Note: the PDK is modified. The flow below ran on IHP SG13G2 with a modified .lib file, in which the cells' delays, pin capacitances and power were randomly rescaled. The results are therefore not those of the original IHP SG13G2. The other PDK files (.lef, .gds, wire RC) are unchanged.

`config.mk`:
```
export PLATFORM = ihp-sg13g2
export DESIGN_NAME = gcd_rr_scheduler
export DESIGN_NICKNAME = d
export VERILOG_FILES = /design/src/rtl/gcd_rr_scheduler_pkg.sv /design/src/rtl/gcd_rr_scheduler_gcd_core.sv /design/src/rtl/gcd_rr_scheduler.sv
export SDC_FILE = /design/constraint.sdc
export NUM_CORES = 1
export LEC_CHECK = 0
export ABC_AREA = 0
export BUFFER_PORTS_ARGS = -buffer_cell sg13g2_buf_4
export CAP_MARGIN = 0
export CORE_MARGIN = 25
export CORE_UTILIZATION = 45
export DETAILED_ROUTE_END_ITERATION = 10
export GPL_ROUTABILITY_DRIVEN = 0
export LIB_FILES = /design/modified/sg13g2_stdcell_typ_1p20V_25C.lib
export PLACE_DENSITY_LB_ADDON = 0.2
export SYNTH_ARGS = -nofsm -noshare
export SYNTH_HDL_FRONTEND = slang
export SYNTH_SLANG_ARGS = --single-unit
```
`constraint.sdc`:
```
create_clock -name clk -period 2.5 [get_ports clk]
set_input_delay 0.25 -clock clk [delete_from_list [all_inputs] [get_ports clk]]
set_output_delay 0.25 -clock clk [all_outputs]
set_load 0.005 [all_outputs]
```
`src/rtl/gcd_rr_scheduler_pkg.sv`:
```
// Shared constants for the round-robin GCD scheduler: state encoding and digit sizing.
package gcd_rr_scheduler_pkg;

    localparam int DIGIT_W_DEF = 4;
    localparam int DIGIT_MOD   = 10;

    localparam int STATE_W = 3;

    localparam logic [STATE_W-1:0] ST_IDLE = 3'd0;
    localparam logic [STATE_W-1:0] ST_LOAD = 3'd1;
    localparam logic [STATE_W-1:0] ST_RUN  = 3'd2;
    localparam logic [STATE_W-1:0] ST_ACK  = 3'd3;
    localparam logic [STATE_W-1:0] ST_HOLD = 3'd4;

endpackage

```
`src/rtl/gcd_rr_scheduler_gcd_core.sv`:
```
// Iterative subtractive GCD engine: one step per cycle.
// start loads the operand pair; done/res are combinational and valid while the
// pair has converged (either side zero, or both equal). abort drops the job.
module gcd_core #(
    parameter int W = 4
) (
    input  logic         clk,
    input  logic         rst_n,
    input  logic         start,
    input  logic         abort,
    input  logic [W-1:0] x_in,
    input  logic [W-1:0] y_in,
    output logic         done,
    output logic [W-1:0] res
);

    logic         running;
    logic [W-1:0] x;
    logic [W-1:0] y;

    // Termination test and result selection; gcd(0,0) falls out as 0.
    always_comb begin
        done = running && ((x == '0) || (y == '0) || (x == y));
        res  = (x == '0) ? y : x;
    end

    // Operand registers: load on start, otherwise subtract smaller from larger.
    always_ff @(posedge clk) begin
        if (!rst_n) begin
            running <= 1'b0;
            x       <= '0;
            y       <= '0;
        end else if (abort) begin
            running <= 1'b0;
        end else if (start) begin
            running <= 1'b1;
            x       <= x_in;
            y       <= y_in;
        end else if (running) begin
            if (done) begin
                running <= 1'b0;
            end else if (x > y) begin
                x <= x - y;
            end else begin
                y <= y - x;
            end
        end
    end

endmodule

```
`src/rtl/gcd_rr_scheduler.sv`:
```
// Two-requester round-robin front end for a shared GCD engine.
// Handshake: a requester raises req[i] and holds it (operands stable) until it
// sees the one-cycle ack[i]; dropping req[i] before ack abandons the job. grant
// is one-hot from LOAD through ACK. After each ack a NUM-cycle hold window
// blocks new grants.
module gcd_rr_scheduler
    import gcd_rr_scheduler_pkg::*;
#(
    parameter int NUM     = 50_000_000,
    parameter int DIGIT_W = DIGIT_W_DEF
) (
    input  logic               clk,
    input  logic               rst_n,
    input  logic [1:0]         req,
    input  logic [DIGIT_W-1:0] a0,
    input  logic [DIGIT_W-1:0] b0,
    input  logic [DIGIT_W-1:0] a1,
    input  logic [DIGIT_W-1:0] b1,
    output logic [1:0]         grant,
    output logic [1:0]         ack,
    output logic [DIGIT_W-1:0] result,
    output logic               result_id,
    output logic               busy,
    output logic [DIGIT_W-1:0] data_out
);

    localparam int CW = $clog2(NUM) + 1;
    localparam logic [CW-1:0] HOLD_INIT = CW'((NUM > 0) ? NUM - 1 : 0);
    localparam logic [DIGIT_W-1:0] MOD_V = DIGIT_W'(DIGIT_MOD);

    logic [STATE_W-1:0] state;
    logic               win;       // requester currently being served
    logic               rr_ptr;    // preferred requester when both ask
    logic [CW-1:0]      hold_cnt;

    logic               win_next;
    logic [DIGIT_W-1:0] sel_a;
    logic [DIGIT_W-1:0] sel_b;
    logic [DIGIT_W-1:0] red_a;
    logic [DIGIT_W-1:0] red_b;
    logic               core_start;
    logic               core_abort;
    logic               core_done;
    logic [DIGIT_W-1:0] core_res;
    logic               win_req;

    // Arbitration, operand selection with mod-10 reduction, core control.
    always_comb begin
        win_next   = (req == 2'b11) ? rr_ptr : req[1];
        sel_a      = win ? a1 : a0;
        sel_b      = win ? b1 : b0;
        red_a      = (sel_a >= MOD_V) ? sel_a - MOD_V : sel_a;
        red_b      = (sel_b >= MOD_V) ? sel_b - MOD_V : sel_b;
        win_req    = req[win];
        core_start = (state == ST_LOAD) && win_req;
        core_abort = (state == ST_RUN) && !win_req;
        busy       = (state != ST_IDLE);
        data_out   = result;
    end

    gcd_core #(.W(DIGIT_W)) u_core (
        .clk   (clk),
        .rst_n (rst_n),
        .start (core_start),
        .abort (core_abort),
        .x_in  (red_a),
        .y_in  (red_b),
        .done  (core_done),
        .res   (core_res)
    );

    // Scheduler FSM with grant/ack, result registers and hold-window counter.
    always_ff @(posedge clk) begin
        if (!rst_n) begin
            state     <= ST_IDLE;
            grant     <= 2'b00;
            ack       <= 2'b00;
            result    <= '0;
            result_id <= 1'b0;
            win       <= 1'b0;
            rr_ptr    <= 1'b0;
            hold_cnt  <= '0;
        end else begin
            ack <= 2'b00;
            case (state)
                ST_IDLE: begin
                    if (req != 2'b00) begin
                        win   <= win_next;
                        grant <= win_next ? 2'b10 : 2'b01;
                        state <= ST_LOAD;
                    end
                end
                ST_LOAD: begin
                    if (!win_req) begin
                        grant <= 2'b00;
                        state <= ST_IDLE;
                    end else begin
                        state <= ST_RUN;
                    end
                end
                ST_RUN: begin
                    if (!win_req) begin
                        grant <= 2'b00;
                        state <= ST_IDLE;
                    end else if (core_done) begin
                        ack       <= win ? 2'b10 : 2'b01;
                        result    <= core_res;
                        result_id <= win;
                        rr_ptr    <= ~win;
                        state     <= ST_ACK;
                    end
                end
                ST_ACK: begin
                    grant <= 2'b00;
                    if (NUM > 0) begin
                        hold_cnt <= HOLD_INIT;
                        state    <= ST_HOLD;
                    end else begin
                        state <= ST_IDLE;
                    end
                end
                ST_HOLD: begin
                    if (hold_cnt == '0) begin
                        state <= ST_IDLE;
                    end else begin
                        hold_cnt <= hold_cnt - CW'(1);
                    end
                end
                default: begin
                    grant <= 2'b00;
                    state <= ST_IDLE;
                end
            endcase
        end
    end

endmodule

```
`ihp-sg13g2_excerpts/config.mk`:
```
# From ihp-sg13g2/config.mk (excerpt)
# The design's config.mk overrides what is set with ?=.
export DONT_USE_CELLS += \
sg13g2_lgcp_1 \
sg13g2_sighold \
sg13g2_slgcp_1 \
sg13g2_dfrbp_2
export IO_PLACER_V ?= Metal2
export IO_PLACER_H ?= Metal3
export MIN_ROUTING_LAYER    ?= Metal2
export MAX_ROUTING_LAYER    ?= Metal5
```
`ihp-sg13g2_excerpts/tech.lef`:
```
# From ihp-sg13g2/lef/sg13g2_tech.lef (excerpt)
LAYER Metal2
  TYPE ROUTING ;
  DIRECTION VERTICAL ;
  PITCH 0.48 ;
  WIDTH 0.20 ;
END Metal2
LAYER Metal3
  TYPE ROUTING ;
  DIRECTION HORIZONTAL ;
  PITCH 0.42 ;
  WIDTH 0.20 ;
END Metal3
LAYER Metal4
  TYPE ROUTING ;
  DIRECTION VERTICAL ;
  PITCH 0.48 ;
  WIDTH 0.20 ;
END Metal4
LAYER Metal5
  TYPE ROUTING ;
  DIRECTION HORIZONTAL ;
  PITCH 0.42 ;
  WIDTH 0.20 ;
END Metal5
# From ihp-sg13g2/lef/sg13g2_stdcell.lef (excerpt)
SITE CoreSite
  CLASS CORE ;
  SIZE 0.48 BY 3.78 ;
END CoreSite
```
`ihp-sg13g2_excerpts/setRC.tcl`:
```
# From ihp-sg13g2/setRC.tcl (excerpt)
# kohm/um and pF/um, for estimates until the routed wires are extracted.
set_layer_rc -layer Metal2 -resistance 2.53519E-03 -capacitance 1.69121E-04
set_layer_rc -layer Metal3 -resistance 1.54329E-03 -capacitance 1.82832E-04
set_layer_rc -layer Metal4 -resistance 6.31424E-04 -capacitance 1.66454E-04
set_layer_rc -layer Metal5 -resistance 6.84051E-04 -capacitance 8.57431E-05
set_wire_rc -signal -resistance 2.07259E-03 -capacitance 1.73072E-04
set_wire_rc -clock -resistance 2.48603E-03 -capacitance 1.44812E-04
```
`ihp-sg13g2_excerpts/modified/cells.lib`:
```
/* modified .lib: these are not the original PDK's values */
/* An excerpt, not the whole library; the values are the modified ones that the flow read. It holds,
   for a selection of cell families, the type with the most total area after synthesis (run 1). It
   also covers part of the worst setup path after layout (run 1). Delay tables are given for some
   arcs of that path, cut to the rows and columns near its slews and loads. Of an arc's conditions,
   only those that set its delay on the path are kept. The other tables are samples, cut to their
   first index points. Everything else is left out. */
/* /design/modified/sg13g2_stdcell_typ_1p20V_25C.lib (modified) */
library (sg13g2_stdcell_typ_1p20V_25C) {
  delay_model : table_lookup;
  capacitive_load_unit (1,pf);
  leakage_power_unit : "1pW";
  time_unit : "1ns";
  voltage_unit : "1V";
  nom_voltage : 1.2;
  power_lut_template (POWER_7x7ds1) {
    variable_1 : input_transition_time;
    variable_2 : total_output_net_capacitance;
  }
  lu_table_template (TIMING_DELAY_7x7ds1) {
    variable_1 : input_net_transition;
    variable_2 : total_output_net_capacitance;
  }
  power_lut_template (passive_POWER_7x1ds1) {
    variable_1 : input_transition_time;
  }
  cell (sg13g2_a21oi_1) {
    area : 9.072;
    cell_leakage_power : 169.426;
    pin (Y) {
      direction : "output";
      function : "!((A1*A2)+B1)";
      internal_power () {
        related_pin : "B1";
        rise_power (POWER_7x7ds1) {
          index_1 ("0.0186, 0.0966");
          index_2 ("0.001, 0.0234, 0.039");
          values ( \
            "0.00132287, 0.00158681, 0.00156246", \
            "0.0012878, 0.00144001, 0.00146834" \
          );
        }
      }
    }
    pin (A1) {
      direction : "input";
      capacitance : 0.00358656;
      rise_capacitance : 0.00355324;
      fall_capacitance : 0.00361988;
    }
    pin (A2) {
      direction : "input";
      capacitance : 0.00362889;
      rise_capacitance : 0.00368403;
      fall_capacitance : 0.00357376;
    }
    pin (B1) {
      direction : "input";
      capacitance : 0.00342517;
      rise_capacitance : 0.00350907;
      fall_capacitance : 0.00334127;
    }
  }
  cell (sg13g2_a221oi_1) {
    area : 14.5152;
    pin (Y) {
      direction : "output";
      function : "!((A1*A2)+(B1*B2)+C1)";
      timing () {
        related_pin : "A2";
        timing_sense : negative_unate;
        timing_type : combinational;
        when : "(A1 * !B1 * !B2 * !C1)";
        cell_fall (TIMING_DELAY_7x7ds1) {
          index_1 ("0.0186, 0.0966, 0.174");
          index_2 ("0.001, 0.0234");
          values ( \
            "0.0662431, 0.186378", \
            "0.106072, 0.231193", \
            "0.134489, 0.27129" \
          );
        }
      }
    }
    pin (A1) {
      direction : "input";
      capacitance : 0.00353019;
      rise_capacitance : 0.00350009;
      fall_capacitance : 0.0035603;
    }
    pin (A2) {
      direction : "input";
      capacitance : 0.00357294;
      rise_capacitance : 0.0036304;
      fall_capacitance : 0.00351549;
    }
    pin (B1) {
      direction : "input";
      capacitance : 0.00348019;
      rise_capacitance : 0.00347029;
      fall_capacitance : 0.00349009;
    }
    pin (B2) {
      direction : "input";
      capacitance : 0.0035945;
      rise_capacitance : 0.00367145;
      fall_capacitance : 0.00351757;
    }
    pin (C1) {
      direction : "input";
      capacitance : 0.00339852;
      rise_capacitance : 0.00349071;
      fall_capacitance : 0.00330633;
    }
  }
  cell (sg13g2_and3_1) {
    area : 12.7008;
    cell_leakage_power : 136.396;
    pin (X) {
      direction : "output";
      function : "(A*B*C)";
      timing () {
        related_pin : "A";
        timing_sense : positive_unate;
        timing_type : combinational;
        cell_rise (TIMING_DELAY_7x7ds1) {
          index_1 ("0.0186, 0.0966, 0.174");
          index_2 ("0.001, 0.0234, 0.039");
          values ( \
            "0.151932, 0.279709, 0.354006", \
            "0.205673, 0.334312, 0.409097", \
            "0.244795, 0.376028, 0.45085" \
          );
        }
      }
    }
    pin (A) {
      direction : "input";
      capacitance : 0.00220608;
      rise_capacitance : 0.00219988;
      fall_capacitance : 0.00221226;
    }
    pin (B) {
      direction : "input";
      capacitance : 0.00218754;
      rise_capacitance : 0.00222418;
      fall_capacitance : 0.00215089;
    }
    pin (C) {
      direction : "input";
      capacitance : 0.00219456;
      rise_capacitance : 0.00224165;
      fall_capacitance : 0.00214746;
    }
  }
  cell (sg13g2_buf_1) {
    area : 7.2576;
    cell_leakage_power : 130.174;
    pin (X) {
      direction : "output";
      function : "A";
      timing () {
        related_pin : "A";
        timing_sense : positive_unate;
        timing_type : combinational;
        cell_fall (TIMING_DELAY_7x7ds1) {
          index_1 ("0.0966, 0.174, 0.3294, 0.6408");
          index_2 ("0.001, 0.0234, 0.039");
          values ( \
            "0.111126, 0.184777, 0.23021", \
            "0.137047, 0.212503, 0.258079", \
            "0.172543, 0.252966, 0.298418", \
            "0.219271, 0.308454, 0.353951" \
          );
        }
      }
    }
    pin (A) {
      direction : "input";
      capacitance : 0.00194652;
      rise_capacitance : 0.00197175;
      fall_capacitance : 0.00192128;
    }
  }
  cell (sg13g2_dfrbpq_1) {
    area : 48.9888;
    cell_leakage_power : 745.353;
    pin (Q) {
      direction : "output";
      function : "IQ";
      timing () {
        related_pin : "CLK";
        timing_sense : non_unate;
        timing_type : rising_edge;
        cell_fall (TIMING_DELAY_7x7ds1) {
          index_1 ("0.0186, 0.0966");
          index_2 ("0.0234, 0.039");
          values ( \
            "0.223756, 0.260792", \
            "0.264133, 0.301315" \
          );
        }
      }
    }
    pin (CLK) {
      direction : "input";
      capacitance : 0.00312974;
      rise_capacitance : 0.00335537;
      fall_capacitance : 0.0028665;
      internal_power () {
        rise_power (passive_POWER_7x1ds1) {
          index_1 ("0.0186, 0.0966");
          values ( \
            "0.00563387, 0.00543685" \
          );
        }
      }
    }
    pin (D) {
      direction : "input";
      capacitance : 0.00160417;
      rise_capacitance : 0.00159277;
      fall_capacitance : 0.00161558;
    }
    pin (RESET_B) {
      direction : "input";
      capacitance : 0.00574793;
      rise_capacitance : 0.00575915;
      fall_capacitance : 0.00573857;
    }
    ff (IQ,IQN) {
      clear : "RESET_B'";
      clocked_on : "CLK";
      next_state : "D";
    }
  }
  cell (sg13g2_inv_1) {
    area : 5.4432;
    cell_leakage_power : 63.0032;
    pin (Y) {
      direction : "output";
      function : "!(A)";
      timing () {
        related_pin : "A";
        timing_sense : negative_unate;
        timing_type : combinational;
        cell_rise (TIMING_DELAY_7x7ds1) {
          index_1 ("0.0186, 0.0966");
          index_2 ("0.001, 0.0234, 0.039");
          values ( \
            "0.0224155, 0.0925376, 0.139669", \
            "0.0434184, 0.138843, 0.187853" \
          );
        }
      }
    }
    pin (A) {
      direction : "input";
      capacitance : 0.00329757;
      rise_capacitance : 0.00335708;
      fall_capacitance : 0.00323807;
    }
  }
  cell (sg13g2_mux2_1) {
    area : 18.144;
    cell_leakage_power : 347.338;
    pin (X) {
      direction : "output";
      function : "(!S*A0)+(S*A1)";
      timing () {
        related_pin : "A0";
        timing_sense : positive_unate;
        timing_type : combinational;
        cell_rise (TIMING_DELAY_7x7ds1) {
          index_1 ("0.0186, 0.0966, 0.174");
          index_2 ("0.001, 0.0234, 0.039");
          values ( \
            "0.113533, 0.215019, 0.278809", \
            "0.164568, 0.266532, 0.330461", \
            "0.199297, 0.302544, 0.366679" \
          );
        }
      }
    }
    pin (A0) {
      direction : "input";
      capacitance : 0.00272494;
      rise_capacitance : 0.00276655;
      fall_capacitance : 0.00268332;
    }
    pin (A1) {
      direction : "input";
      capacitance : 0.00282692;
      rise_capacitance : 0.00286836;
      fall_capacitance : 0.00278547;
    }
    pin (S) {
      direction : "input";
      capacitance : 0.0049493;
      rise_capacitance : 0.00499466;
      fall_capacitance : 0.00490395;
    }
  }
  cell (sg13g2_nand2_1) {
    area : 7.2576;
    cell_leakage_power : 133.243;
    pin (Y) {
      direction : "output";
      function : "!(A*B)";
    }
    pin (A) {
      direction : "input";
      capacitance : 0.00274163;
      rise_capacitance : 0.00278126;
      fall_capacitance : 0.00270201;
    }
    pin (B) {
      direction : "input";
      capacitance : 0.00282921;
      rise_capacitance : 0.00294123;
      fall_capacitance : 0.00271719;
    }
  }
  cell (sg13g2_nand4_1) {
    area : 10.8864;
    pin (Y) {
      direction : "output";
      function : "!(A*B*C*D)";
      timing () {
        related_pin : "A";
        timing_sense : negative_unate;
        timing_type : combinational;
        cell_fall (TIMING_DELAY_7x7ds1) {
          index_1 ("0.174, 0.3294, 0.6408");
          index_2 ("0.001, 0.0234");
          values ( \
            "0.115941, 0.345129", \
            "0.145994, 0.413619", \
            "0.190024, 0.522537" \
          );
        }
      }
    }
    pin (A) {
      direction : "input";
      capacitance : 0.00272748;
      rise_capacitance : 0.00275735;
      fall_capacitance : 0.0026976;
    }
    pin (B) {
      direction : "input";
      capacitance : 0.00285982;
      rise_capacitance : 0.00295163;
      fall_capacitance : 0.00276801;
    }
    pin (C) {
      direction : "input";
      capacitance : 0.00287762;
      rise_capacitance : 0.0029815;
      fall_capacitance : 0.00277373;
    }
    pin (D) {
      direction : "input";
      capacitance : 0.00284937;
      rise_capacitance : 0.00296521;
      fall_capacitance : 0.00273355;
    }
  }
  cell (sg13g2_nor3_1) {
    area : 9.072;
    cell_leakage_power : 129.314;
    pin (Y) {
      direction : "output";
      function : "!(A+B+C)";
    }
    pin (A) {
      direction : "input";
      capacitance : 0.00280021;
      rise_capacitance : 0.00276222;
      fall_capacitance : 0.00283819;
    }
    pin (B) {
      direction : "input";
      capacitance : 0.0028107;
      rise_capacitance : 0.00280176;
      fall_capacitance : 0.00281965;
    }
    pin (C) {
      direction : "input";
      capacitance : 0.00269585;
      rise_capacitance : 0.00276785;
      fall_capacitance : 0.00262385;
    }
  }
  cell (sg13g2_nor4_1) {
    area : 10.8864;
    pin (Y) {
      direction : "output";
      function : "!(A+B+C+D)";
      timing () {
        related_pin : "A";
        timing_sense : negative_unate;
        timing_type : combinational;
        cell_rise (TIMING_DELAY_7x7ds1) {
          index_1 ("0.0186, 0.0966");
          index_2 ("0.001, 0.0234, 0.039");
          values ( \
            "0.150631, 0.497383, 0.735761", \
            "0.183509, 0.531275, 0.770257" \
          );
        }
      }
    }
    pin (A) {
      direction : "input";
      capacitance : 0.00277768;
      rise_capacitance : 0.00274573;
      fall_capacitance : 0.00280961;
    }
    pin (B) {
      direction : "input";
      capacitance : 0.00279279;
      rise_capacitance : 0.0027843;
      fall_capacitance : 0.00280127;
    }
    pin (C) {
      direction : "input";
      capacitance : 0.00276427;
      rise_capacitance : 0.00277714;
      fall_capacitance : 0.00275139;
    }
    pin (D) {
      direction : "input";
      capacitance : 0.00263431;
      rise_capacitance : 0.00271975;
      fall_capacitance : 0.00254888;
    }
  }
  cell (sg13g2_o21ai_1) {
    area : 9.072;
    cell_leakage_power : 224.153;
    pin (Y) {
      direction : "output";
      function : "!((A1+A2)*B1)";
      timing () {
        related_pin : "B1";
        timing_sense : negative_unate;
        timing_type : combinational;
        when : "(!A1 * A2)";
        cell_rise (TIMING_DELAY_7x7ds1) {
          index_1 ("0.0966, 0.174");
          index_2 ("0.001, 0.0234");
          values ( \
            "0.0669893, 0.197323", \
            "0.0837665, 0.245823" \
          );
        }
      }
      internal_power () {
        related_pin : "B1";
        rise_power (POWER_7x7ds1) {
          index_1 ("0.0186, 0.0966");
          index_2 ("0.001, 0.0234");
          values ( \
            "0.00157079, 0.00204713", \
            "0.00142854, 0.00182821" \
          );
        }
      }
    }
    pin (A1) {
      direction : "input";
      capacitance : 0.00384357;
      rise_capacitance : 0.00394917;
      fall_capacitance : 0.00373797;
    }
    pin (A2) {
      direction : "input";
      capacitance : 0.00380828;
      rise_capacitance : 0.0040214;
      fall_capacitance : 0.00359517;
    }
    pin (B1) {
      direction : "input";
      capacitance : 0.00365898;
      rise_capacitance : 0.00376157;
      fall_capacitance : 0.00355639;
    }
  }
  cell (sg13g2_or2_1) {
    area : 9.072;
    cell_leakage_power : 198.768;
    pin (X) {
      direction : "output";
      function : "(A+B)";
      timing () {
        related_pin : "A";
        timing_sense : positive_unate;
        timing_type : combinational;
        cell_rise (TIMING_DELAY_7x7ds1) {
          index_1 ("0.0186, 0.0966");
          index_2 ("0.001, 0.0234, 0.039");
          values ( \
            "0.0648217, 0.140692, 0.19064", \
            "0.10756, 0.184032, 0.234041" \
          );
        }
      }
    }
    pin (A) {
      direction : "input";
      capacitance : 0.00271563;
      rise_capacitance : 0.00270523;
      fall_capacitance : 0.00272601;
    }
    pin (B) {
      direction : "input";
      capacitance : 0.00252683;
      rise_capacitance : 0.00258386;
      fall_capacitance : 0.0024698;
    }
  }
  cell (sg13g2_tiehi) {
    area : 7.2576;
    cell_leakage_power : 59.2274;
    pin (L_HI) {
      direction : "output";
      function : "1";
    }
  }
  cell (sg13g2_xnor2_1) {
    area : 14.5152;
    cell_leakage_power : 212.296;
    pin (Y) {
      direction : "output";
      function : "!(A^B)";
      timing () {
        related_pin : "A";
        timing_sense : non_unate;
        timing_type : combinational;
        cell_rise (TIMING_DELAY_7x7ds1) {
          index_1 ("0.0186, 0.0966");
          index_2 ("0.001, 0.0234, 0.039");
          values ( \
            "0.109336, 0.374694, 0.555457", \
            "0.164695, 0.439352, 0.620847" \
          );
        }
      }
    }
    pin (A) {
      direction : "input";
      capacitance : 0.0059591;
      rise_capacitance : 0.00599428;
      fall_capacitance : 0.00592392;
    }
    pin (B) {
      direction : "input";
      capacitance : 0.00539361;
      rise_capacitance : 0.00541619;
      fall_capacitance : 0.00537103;
    }
  }
}
```
# results with the modified .lib
# [Cells and area after synthesis (run 1), for the excerpt's cell types]
[synth_cells_by_type] cell_type="dfrbpq_1" n=50 total_area_um2=2449.4
[synth_cells_by_type] cell_type="a21oi_1" n=44 total_area_um2=399.2
[synth_cells_by_type] cell_type="o21ai_1" n=34 total_area_um2=308.4
[synth_cells_by_type] cell_type="nor3_1" n=26 total_area_um2=235.9
[synth_cells_by_type] cell_type="nand2_1" n=31 total_area_um2=225.0
[synth_cells_by_type] cell_type="xnor2_1" n=11 total_area_um2=159.7
[synth_cells_by_type] cell_type="and3_1" n=11 total_area_um2=139.7
[synth_cells_by_type] cell_type="nand4_1" n=11 total_area_um2=119.8
[synth_cells_by_type] cell_type="buf_1" n=16 total_area_um2=116.1
[synth_cells_by_type] cell_type="inv_1" n=21 total_area_um2=114.3
[synth_cells_by_type] cell_type="mux2_1" n=6 total_area_um2=108.9
[synth_cells_by_type] cell_type="nor4_1" n=7 total_area_um2=76.2
[synth_cells_by_type] cell_type="or2_1" n=6 total_area_um2=54.4
[synth_cells_by_type] cell_type="a221oi_1" n=3 total_area_um2=43.5
[synth_cells_by_type] cell_type="tiehi" n=1 total_area_um2=7.3
[synth_cells_by_type] cell_type="types not in the excerpt (20)" n=117 total_area_um2=1248.2
[synth_cells_by_type] cell_type="total" n=395 total_area_um2=5805.9

# [Worst setup path after layout (run 1), arc by arc]
# With extracted wires. A load is pins plus wire; the timer also models wire resistance, so a delay can differ from the table's value at that load.
[layout_path_start] path_type="register -> register" launch_clock_arrival_ns=0.3160
[layout_arcs] cell_type="dfrbpq_1" pins="CLK to Q" edges="rise to fall" input_wire_delay_ns=0.0000 input_slew_ns=0.0655 fanout=6 load_pF=0.0255 cell_delay_ns=0.2528
[layout_arcs] cell_type="nor4_1" pins="A to Y" edges="fall to rise" input_wire_delay_ns=0.0003 input_slew_ns=0.0899 fanout=3 load_pF=0.0136 cell_delay_ns=0.3764
[layout_arcs] cell_type="nand4_1" pins="A to Y" edges="rise to fall" input_wire_delay_ns=0.0002 input_slew_ns=0.3728 fanout=5 load_pF=0.0212 cell_delay_ns=0.4022
[layout_arcs] cell_type="nor3_2" pins="B to Y" edges="fall to rise" input_wire_delay_ns=0.0001 input_slew_ns=0.3515 fanout=3 load_pF=0.0123 cell_delay_ns=0.2431
[layout_arcs] cell_type="o21ai_1" pins="A2 to Y" edges="rise to fall" input_wire_delay_ns=0.0001 input_slew_ns=0.1879 fanout=6 load_pF=0.0281 cell_delay_ns=0.2978
[layout_arcs] cell_type="buf_1" pins="A to X" edges="fall to fall" input_wire_delay_ns=0.0003 input_slew_ns=0.2426 fanout=7 load_pF=0.0348 cell_delay_ns=0.2634
[layout_arcs] cell_type="o21ai_1" pins="B1 to Y" edges="fall to rise" input_wire_delay_ns=0.0006 input_slew_ns=0.1494 fanout=1 load_pF=0.0046 cell_delay_ns=0.1025
[layout_arcs] cell_type="a221oi_1" pins="A2 to Y" edges="rise to fall" input_wire_delay_ns=0.0000 input_slew_ns=0.1349 fanout=1 load_pF=0.0029 cell_delay_ns=0.1312
[layout_path_end] arrival_ns=2.3872 t_required_ns=2.6765 setup_slack_ns=0.2893

# results with the modified .lib
==> metrics.txt, run 1 <==
outcome finished clean; Worst Hold Depth 3; sequential-to-total area share from yosys stat 0.422; critical path cell sequence nor4_1, nand4_1, nor3_2, o21ai_1, buf_1, o21ai_1, a221oi_1; WP data required 2.68 ns; share of the clock period used by the worst path 0.884; Critical-path top delay cell nand4_1; TNS Setup 0 ns; type of the tightest min-delay check in2reg; minimum clock period 2.21 ns; clock-pin slew on the worst setup and hold paths 0.07 ns; crit end category flop; pre-CTS worst setup slack 0.320 ns; TritonCTS clock tree built; HPWL after DPL around 8300 um; critical path class reg2reg; max-cap violation count 0; CTS buffer count 9; Final Worst Setup Slack 0.289 ns; slew margin rel. 0.834; vias in the first global route 2896; P_sw 0.000355 W; first-pass GRT wire length 17100 um; RSZ-0062 raised after global routing false; Worst path max stage delay 0.40 ns; Area Overhead vs Synth 14.5%; drt first pass iters 4; Syn Inst Count 395; Area after DPL 6480 um^2; startpoint types flop; crit path DAT 2.39 ns; hold_buf cts 0; CP top delay family simple AND/OR/NAND/NOR gates; initial core utilization 0.470; Switching Share 0.333; Hold Fails Final Rpt 0; share of cells above drive strength 1 0.113; most frequent cells in the layout dfrbpq_1, tiehi, a21oi_1; Top FF cell, synth dfrbpq_1; DR iter-0 viols 197; Well-Tap Cells 0; Metal2 wire length between 5000 and 6000 um; Setup Skew 0.00901 ns; deepest clock path buffer count 2; Non-Filler Instances 487; Cell Rows 29; fmax 452 MHz; pins over their fanout limit 0; mapped cell area 5810 um^2; final wirelength between 10000 and 15000 um; count of different cell masters after synthesis 35; Vias 2840; CTS H-Tree Depth 3; FF-to-FF path depth 7; Tot GR Track Use 0.0556; Comb pwr share 0.198; Int Pwr 0.000709 W; Final Setup Violations 0; I/O pin count 34; clk root buf buf_4; Die Span X ~160 um; fin. max-slew vios 0; Buf/Inv on CP 1; Lkg Pwr about 420 nW; CTS resizes 0; Post-DRT Antenna Nets 0; Clock Latency Late Sink 0.32 ns; via/cell ratio 5.83; Worst-Margin Slew 0.417 ns; IO buf count 33; most frequent CP cell o21ai_1; largest net degree at the start of global routing 9; yosys warns 1; Routed WL per cell around 22 um; clock network power share 0.254; Design Area, Final 6650 um^2; Max IR drop VDD roughly 0.0017 V; syn_area_per_cell 14.7 um^2; Crit Path Max Fanout 7; Filler cells 717; die height 164 um; Yosys reg bits 50; Metal4 wire len about 180 um; n_diodes 0; Residual DRC 0; clk sinks 50; Crit path depth 7; initial antenna violation count 0; Seq pwr share 0.548; setup repair bufs after CTS 0; Die ar. 26800 um^2; core outline area 12400 um^2; dpl cells about 470; routed length on Metal3 4770 um; Congestion Overflow GR 0; P per Cell Area about 160 nW/um^2; fin nets 503
[Yosys cell counts, types with 2 or more instances]
cell       n  area share
and3_1    11       0.024
a22oi_1    4      0.0075
a221oi_1   3      0.0075
and2_1    10       0.016
nor3_1    26       0.041
dfrbpq_1  50        0.42
nor4_1     7       0.013
or2_2      3      0.0056
nand2_1   31       0.039
or2_1      6      0.0094
nor3_2     5       0.014
or3_1      4      0.0088
buf_4      6       0.015
nand3_1   14       0.022
nand3b_1   4      0.0088
nand2b_1  12       0.019
buf_8      2      0.0081
o21ai_1   34       0.053
inv_1     21       0.020
nor4_2     3       0.011
nand4_1   11       0.021
nor2b_1   13       0.020
nor2_1    30       0.038
buf_1     16       0.020
mux2_1     6       0.019
xnor2_1   11       0.028
a21oi_1   44       0.069
[flip-flops by register name, indices dropped and copies added, names as in the netlist, 2 cells and up]
signal    count
ack           2
data_out      4
grant         2
hold_cnt     27
state         3
u_core.x      4
u_core.y      4
[worst min-delay path, delay by kind of cell]
kind / cells / cell delay [ns]
compound gates: 2 / 0.10
buf+inv: 1 / 0.10
[kinds of logic (layout without fill, tap and decap cells)]
| logic type | after synthesis | count (layout) | share of synthesized area |
|---|---|---|---|
| xor+xnor | 12 | 12 | 0.0300 |
| mux | 6 | 6 | 0.0188 |
| buf+inv | 47 | 90 | 0.0731 |
| flops | 50 | 50 | 0.422 |
| other cells | 1 | 50 | 0.00125 |
| compound gates | 86 | 86 | 0.139 |
| simple gates | 193 | 193 | 0.316 |
[per-layer routing]
| metal | vias to the layer above | share of wire | track usage |
|---|---|---|---|
| Metal4 | 0 | 0.017 | 0.000513 |
| Metal2 | 1256 | 0.53 | 0.137 |
| Metal3 | 46 | 0.45 | 0.0902 |
| Metal5 | - | 0 | 0 |
| Metal1 | 1538 | - | - |
[path summary, 6_finish.rpt]
| kind | startpoint | endpoint | slack [ns] |
|---|---|---|---|
| setup / recovery | hold_cnt[19]$_SDFFE_PN0P_ | hold_cnt[17]$_SDFFE_PN0P_ | 0.29 |
| hold / removal | rst_n | u_core.x[3]$_SDFFE_PN0P_ | 0.16 |
| setup reg to reg | hold_cnt[19]$_SDFFE_PN0P_ | hold_cnt[17]$_SDFFE_PN0P_ | 0.29 |
| hold reg to reg | hold_cnt[26]$_SDFFE_PN0P_ | hold_cnt[26]$_SDFFE_PN0P_ | 0.32 |
[power groups by stage]
stage / sequential [W] / combinational (W) / clock (W)
detailed placement: 0.000593 / 0.000207 / 0
global placement: 0.000593 / 0.000203 / 0
global route: 0.000584 / 0.000239 / 0.000315
floorplan: 0.000584 / 0.000163 / 0
finish: 0.000583 / 0.000211 / 0.000270
CTS: 0.000582 / 0.000208 / 0.000284
[stage by stage]
step / power, W / util / hold slack [ns]
3_5_place_dp: 0.000800 / 0.524 / 0.300
5_1_grt: 0.00114 / 0.537 / 0.144
6_report: 0.00106 / 0.537 / 0.157
3_3_place_gp: 0.000796 / 0.524 / 0.300
2_1_floorplan: 0.000747 / - / 0.285
4_1_cts: 0.00107 / 0.537 / 0.144
[layout make-up]
type,count,area [um^2],share of cell area
Clock buffer,9,131,0.0197
Tie cell,50,363,0.0546
Clock inverter,6,32.7,0.00491
Sequential cell,50,2450,0.369
Timing Repair Buffer,54,631,0.0950
Inverter,21,114,0.0172
Multi-Input combinational cell,297,2920,0.440
Power figures use the tool's default switching activity.
==> run 2, diff against run 1 <==
--- a/config.mk
+++ b/config.mk
@@ -8,12 +8,11 @@
 export ABC_AREA = 0
 export BUFFER_PORTS_ARGS = -buffer_cell sg13g2_buf_4
 export CAP_MARGIN = 0
-export CORE_MARGIN = 25
+export CORE_MARGIN = 24
 export CORE_UTILIZATION = 45
 export DETAILED_ROUTE_END_ITERATION = 10
 export GPL_ROUTABILITY_DRIVEN = 0
 export LIB_FILES = /design/modified/sg13g2_stdcell_typ_1p20V_25C.lib
-export PLACE_DENSITY_LB_ADDON = 0.2
 export SYNTH_ARGS = -nofsm -noshare
 export SYNTH_HDL_FRONTEND = slang
 export SYNTH_SLANG_ARGS = --single-unit
==> constraint.sdc (replaced) <==
create_clock -name clk -period 2.8 [get_ports clk]
set_input_delay 0.28 -clock clk [delete_from_list [all_inputs] [get_ports clk]]
set_output_delay 0.28 -clock clk [all_outputs]
set_load 0.005 [all_outputs]
# results with the modified .lib
==> metrics.txt, run 2 (synthesis gave the netlist of run 1 again) <==
outcome finished clean; fin. max-slew vios 0 (unchanged); hold_buf cts 0 (unchanged); max reg flops 27 (unchanged); Metal2 wire length 5330 um (-4.7%); I/O pin count 34 (unchanged); TNS Setup 0 ns (unchanged); final wirelength 10300 um (-2.1%); type of the tightest min-delay check in2reg; Vias 2790 (-1.8%); Buf/Inv on CP 1 (unchanged); dpl cells 473 (+0.21%); CP top delay family simple AND/OR/NAND/NOR gates; die height 162 um (-1.2%); fmax 450 MHz (-0.43%); CTS H-Tree Depth 3 (unchanged); Worst path max stage delay 0.40 ns (about the same); DR iter-0 viols 159 (-19%); largest net degree at the start of global routing 9 (unchanged); n_diodes 0 (unchanged); pins over their fanout limit 0 (unchanged); Routed WL per cell 21.1 um (-2.3%); Tot GR Track Use 0.0567 (+0.00104); Final Setup Violations 0 (unchanged); Metal4 wire len 359 um (+100%); initial core utilization 0.468 (-0.00199); Area Overhead vs Synth 14.6%; Die ar. 26100 um^2 (-2.4%); routed length on Metal3 4630 um (-3.1%); Lkg Pwr 419 nW (-1.0%); max-cap violation count 0 (unchanged); CTS buffer count 9 (unchanged); most frequent cells in the layout dfrbpq_1, tiehi, a21oi_1; via/cell ratio 5.72 (-2.0%); largest register by flop count hold_cnt; IO buf count 33 (unchanged); HPWL after DPL 8170 um (-1.9%); Max IR drop VDD 0.00301 V (+79%); drt first pass iters 4 (unchanged); Hold Fails Final Rpt 0 (unchanged); vias in the first global route 2928 (+1.1%); Setup Skew 0.0110 ns (+0.00203 ns); deepest clock path buffer count 2 (unchanged); minimum clock period 2.22 ns (+0.00948 ns); Well-Tap Cells 0 (unchanged); Worst-Margin Slew 0.411 ns (-0.00611 ns); P per Cell Area 141 nW/um^2 (-12%); Non-Filler Instances 488 (+0.21%); first-pass GRT wire length 17200 um (+0.59%); setup repair bufs after CTS 0 (unchanged); WP data required 2.99 ns (+0.31 ns); Crit Path Max Fanout 8 (+1); slew margin rel. 0.836 (+0.00244); Post-DRT Antenna Nets 0 (unchanged); Residual DRC 0 (unchanged); TritonCTS clock tree built; Congestion Overflow GR 0 (unchanged); Cell Rows 29 (unchanged); Critical-path top delay cell nand4_1; CTS resizes 0 (unchanged); share of the clock period used by the worst path 0.793 (-0.0914); critical path class reg2reg; RSZ-0062 raised after global routing false; core outline area 12400 um^2 (+0.43%); clk root buf buf_4; clock-pin slew on the worst setup and hold paths 0.07 ns (about the same); clk sinks 50 (unchanged); share of cells above drive strength 1 0.113 (-0.000231); Clock Latency Late Sink 0.32 ns (about the same); fin nets 504 (+0.20%); Die Span X 162 um (-1.2%); critical path cell sequence nor4_1, nand4_1, nor3_2, o21ai_1, buf_1, or2_1, and3_1; startpoint types flop; initial antenna violation count 0 (unchanged); crit path DAT 2.41 ns (+0.02 ns); crit end category flop
## run 2: worst paths after layout
kind              slack, ns  cells past startpoint                       from                         to
setup / recovery       0.58                      7  hold_cnt[19]$_SDFFE_PN0P_   hold_cnt[0]$_SDFFE_PN0P_
hold / removal         0.30                      3                      rst_n  hold_cnt[10]$_SDFFE_PN0P_
setup reg to reg       0.58                      7  hold_cnt[19]$_SDFFE_PN0P_   hold_cnt[0]$_SDFFE_PN0P_
hold reg to reg        0.32                      2  hold_cnt[26]$_SDFFE_PN0P_  hold_cnt[26]$_SDFFE_PN0P_
## run 2: final cells by class
class	instances	area [um^2]
fillers	741	5760
multi-input cells	297	2920
clock buffers	9	131
tie cells	50	363
repair buffers	55	639
inverters	21	114
flip-flops and latches	50	2450
clock inverters	6	32.7
## run 2: where the power goes
part | switching, W | internal [W]
sequential | 0.0000181 | 0.000502
clock | 0.000166 | 0.0000690
combinational | 0.000124 | 0.0000616
total | 0.000308 | 0.000633
## run 2: layer usage
layer	share of wire	vias to the layer above	global-route usage
Metal4	0.035	0	0.00104
Metal3	0.45	65	0.0910
Metal1	-	1538	-
Metal2	0.52	1187	0.140
Metal5	0	-	0
## run 2: per-stage QoR
stage | utilization | total power, W | hold slack [ns] | area (um^2) | worst slack, ns
6_report | 0.536 | 0.000941 | 0.300 | 6650 | 0.580
5_1_grt | 0.536 | 0.00101 | 0.301 | 6650 | 0.315
4_1_cts | 0.536 | 0.000954 | 0.302 | 6650 | 0.592
3_5_place_dp | 0.523 | 0.000714 | 0.307 | 6490 | 0.614
3_3_place_gp | 0.523 | 0.000711 | 0.305 | 6490 | 0.659
2_1_floorplan | - | 0.000667 | 0.285 | 6160 | 1.06
## run 2: worst reg2reg max path, stage by stage, from the launching register on
cell      delay, ns
dfrbpq_1       0.25
nor4_1         0.36
nand4_1        0.40
nor3_2         0.24
o21ai_1        0.28
buf_1          0.27
or2_1          0.17
and3_1         0.14
==> run 3, diff against run 2 <==
--- a/config.mk
+++ b/config.mk
@@ -13,6 +13,7 @@
 export DETAILED_ROUTE_END_ITERATION = 10
 export GPL_ROUTABILITY_DRIVEN = 0
 export LIB_FILES = /design/modified/sg13g2_stdcell_typ_1p20V_25C.lib
+export PLACE_DENSITY = 0.67
 export SYNTH_ARGS = -nofsm -noshare
 export SYNTH_HDL_FRONTEND = slang
 export SYNTH_SLANG_ARGS = --single-unit
==> constraint.sdc (replaced) <==
create_clock -name clk -period 1.85 [get_ports clk]
set_input_delay 0.185 -clock clk [delete_from_list [all_inputs] [get_ports clk]]
set_output_delay 0.185 -clock clk [all_outputs]
set_load 0.005 [all_outputs]
# results with the modified .lib
==> metrics.txt, run 3 (synthesis gave the netlist of run 1 again) <==
outcome finished clean; first-pass GRT wire length 18200 um (+6.1%); startpoint types flop; HPWL after DPL 8640 um (+5.8%); Non-Filler Instances 550 (+13%); DR iter-0 viols 259 (+63%); CP Launch Point hold_cnt[6]$_SDFFE_PN0P_; clock-pin slew on the worst setup and hold paths 0.07 ns (about the same); Vias 3151 (+13%); Max IR drop VDD 0.00413 V (+37%); Switching Share 0.340 (+0.0126); Comb pwr share 0.233 (+0.036); Final Setup Violations 0 (unchanged); routed length on Metal3 5060 um (+9.3%); Area Overhead vs Synth 23.9%; Design Area, Final 7200 um^2 (+8.2%); fin nets 566 (+12%); via/cell ratio 5.73 (+0.21%); P per Cell Area 208 nW/um^2 (+47%); Tot GR Track Use 0.0591 (+0.00242); final wirelength 11300 um (+9.2%); Die Span X 162 um (unchanged); vias in the first global route 3063 (+4.6%); crit path to hold_cnt[0]$_SDFFE_PN0P_; dpl cells 507 (+7.2%); P_sw 0.000510 W (+65%); share of the clock period used by the worst path 0.958 (+0.165); Routed WL per cell 20.5 um (-3.1%); clock network power share 0.248 (-0.002); most frequent cells in the layout buf_1, tiehi, a21oi_1, buf_4, dfrbpq_1; Int Pwr 0.000990 W (+56%); Worst-Margin Slew 0.365 ns (-0.0463 ns); most common cell after layout, fill and taps aside buf_1; Setup Skew 0.00910 ns (-0.00194 ns); Post-DRT Antenna Nets 0 (unchanged); share of cells above drive strength 1 0.153 (+0.0400); Final Core Density 0.579 (+0.0437); largest register by flop count hold_cnt; deepest clock path buffer count 2 (unchanged); reg2reg end hold_cnt[0]$_SDFFE_PN0P_; max reg flops 27 (unchanged); Worst path max stage delay 0.24 ns (-0.16 ns); Seq pwr share 0.520 (-0.033); Filler cells 692 (-6.6%); Area after DPL 6750 um^2 (+4.0%); largest net degree at the start of global routing 9 (unchanged); startpoint of the worst-slack reg-to-reg timing path hold_cnt[6]$_SDFFE_PN0P_; Lkg Pwr 400 nW (-4.6%); drt first pass iters 6 (+2); R2R setup slack 0.08 ns (-0.50 ns); critical path class reg2reg; crit path DAT 1.96 ns (-0.45 ns); Buf/Inv on CP 2 (+1); Critical-path top delay cell o21ai_1; max-cap violation count 0 (unchanged); die height 162 um (unchanged); TritonCTS clock tree built; Hold Fails Final Rpt 0 (unchanged); fin. max-slew vios 0 (unchanged); Clock Latency Late Sink 0.31 ns (about the same); Congestion Overflow GR 0 (unchanged); CP top delay family simple AND/OR/NAND/NOR gates; pins over their fanout limit 0 (unchanged); IO buf count 33 (unchanged); Die ar. 26100 um^2 (unchanged); Cell Rows 29 (unchanged); minimum clock period 1.77 ns (-0.447 ns); Metal2 wire length 5870 um (+10%); clk root buf buf_4; Crit Path Max Fanout 4 (-4); FF-to-FF path depth 8 (+1); core outline area 12400 um^2 (unchanged); WP data required 2.03 ns (-0.96 ns); critical path cell sequence nor4_2, buf_1, nand4_1, nor3_2, o21ai_1, buf_2, or2_1, and3_1; slew margin rel. 0.854 (+0.0185); CTS H-Tree Depth 3 (unchanged); Metal4 wire len 339 um (-5.6%); CTS buffer count 9 (unchanged); clk sinks 50 (unchanged); crit end category flop; Well-Tap Cells 0 (unchanged); Residual DRC 0 (unchanged); Crit path depth 8 (+1); initial antenna violation count 0 (unchanged); RSZ-0062 raised after global routing true; type of the tightest min-delay check in2reg; fmax 564 MHz (+25%); initial core utilization 0.468 (unchanged); I/O pin count 34 (unchanged); n_diodes 0 (unchanged)
[run 3: cell count changes in the layout (fill, tap and decap cells not counted), moves of 8 or more]
cell      change
dfrbpq_2      +8
buf_1        +47
dfrbpq_1      -8
buf_2        +13
[run 3: power groups by stage]
stage / Sequential [W] / Combinational [W] / Clock [W]
2_1_floorplan: 0.000789 / 0.000220 / 0
3_3_place_gp: 0.000793 / 0.000304 / 0
3_5_place_dp: 0.000794 / 0.000308 / 0
4_1_cts: 0.000778 / 0.000318 / 0.000387
5_1_grt: 0.000782 / 0.000397 / 0.000430
6_report: 0.000780 / 0.000349 / 0.000372
[run 3: final cells by class]
class | instances | area (um^2) | share of cell area
Clock buffer | 9 | 131 | 0.0182
Clock inverter | 6 | 32.7 | 0.00454
Inverter | 21 | 114 | 0.0159
Multi-Input combinational cell | 297 | 2960 | 0.412
Sequential cell | 50 | 2460 | 0.342
Tie cell | 50 | 363 | 0.0504
Timing Repair Buffer | 117 | 1130 | 0.157
[run 3: worst min-delay path by stage]
stage | start | end | slack [ns] | cells after the start
detailed placement | hold_cnt[26]$_SDFFE_PN0P_ | hold_cnt[26]$_SDFFE_PN0P_ | 0.30 | 2
global placement | hold_cnt[26]$_SDFFE_PN0P_ | hold_cnt[26]$_SDFFE_PN0P_ | 0.30 | 2
CTS | rst_n | hold_cnt[3]$_SDFFE_PN0P_ | 0.11 | 3
global route | rst_n | hold_cnt[3]$_SDFFE_PN0P_ | 0.11 | 3
finish | rst_n | hold_cnt[3]$_SDFFE_PN0P_ | 0.12 | 3
floorplan | hold_cnt[26]$_SDFFE_PN0P_ | hold_cnt[26]$_SDFFE_PN0P_ | 0.28 | 2
[run 3: routing by layer]
layer	track usage	part of all wire
Metal2	0.147	0.52
Metal3	0.0951	0.45
Metal4	0	0.030
Metal5	0	0.00035
[run 3: worst min-delay path: stages]
cell and delay, ns:
buf_4 0.11, nand2_1 0.05, a21oi_1 0.04
[run 3: timing repair]
item	CTS	global route
resized for setup	2	18
hold buffers	0	0
pin swaps	2	18
setup buffers	6	23
setup endpoints to repair	7	39
[run 3: per-stage QoR]
step           setup WS, ns  hold WS [ns]  setup TNS (ns)  total power, W
2_1_floorplan         0.109         0.285               0         0.00101
6_report             0.0773         0.116               0         0.00150
3_3_place_gp        -0.0305         0.300         -0.0756         0.00110
3_5_place_dp        -0.0247         0.304         -0.0745         0.00110
4_1_cts             0.00658         0.112               0         0.00148
5_1_grt             -0.0447         0.107          -0.209         0.00161
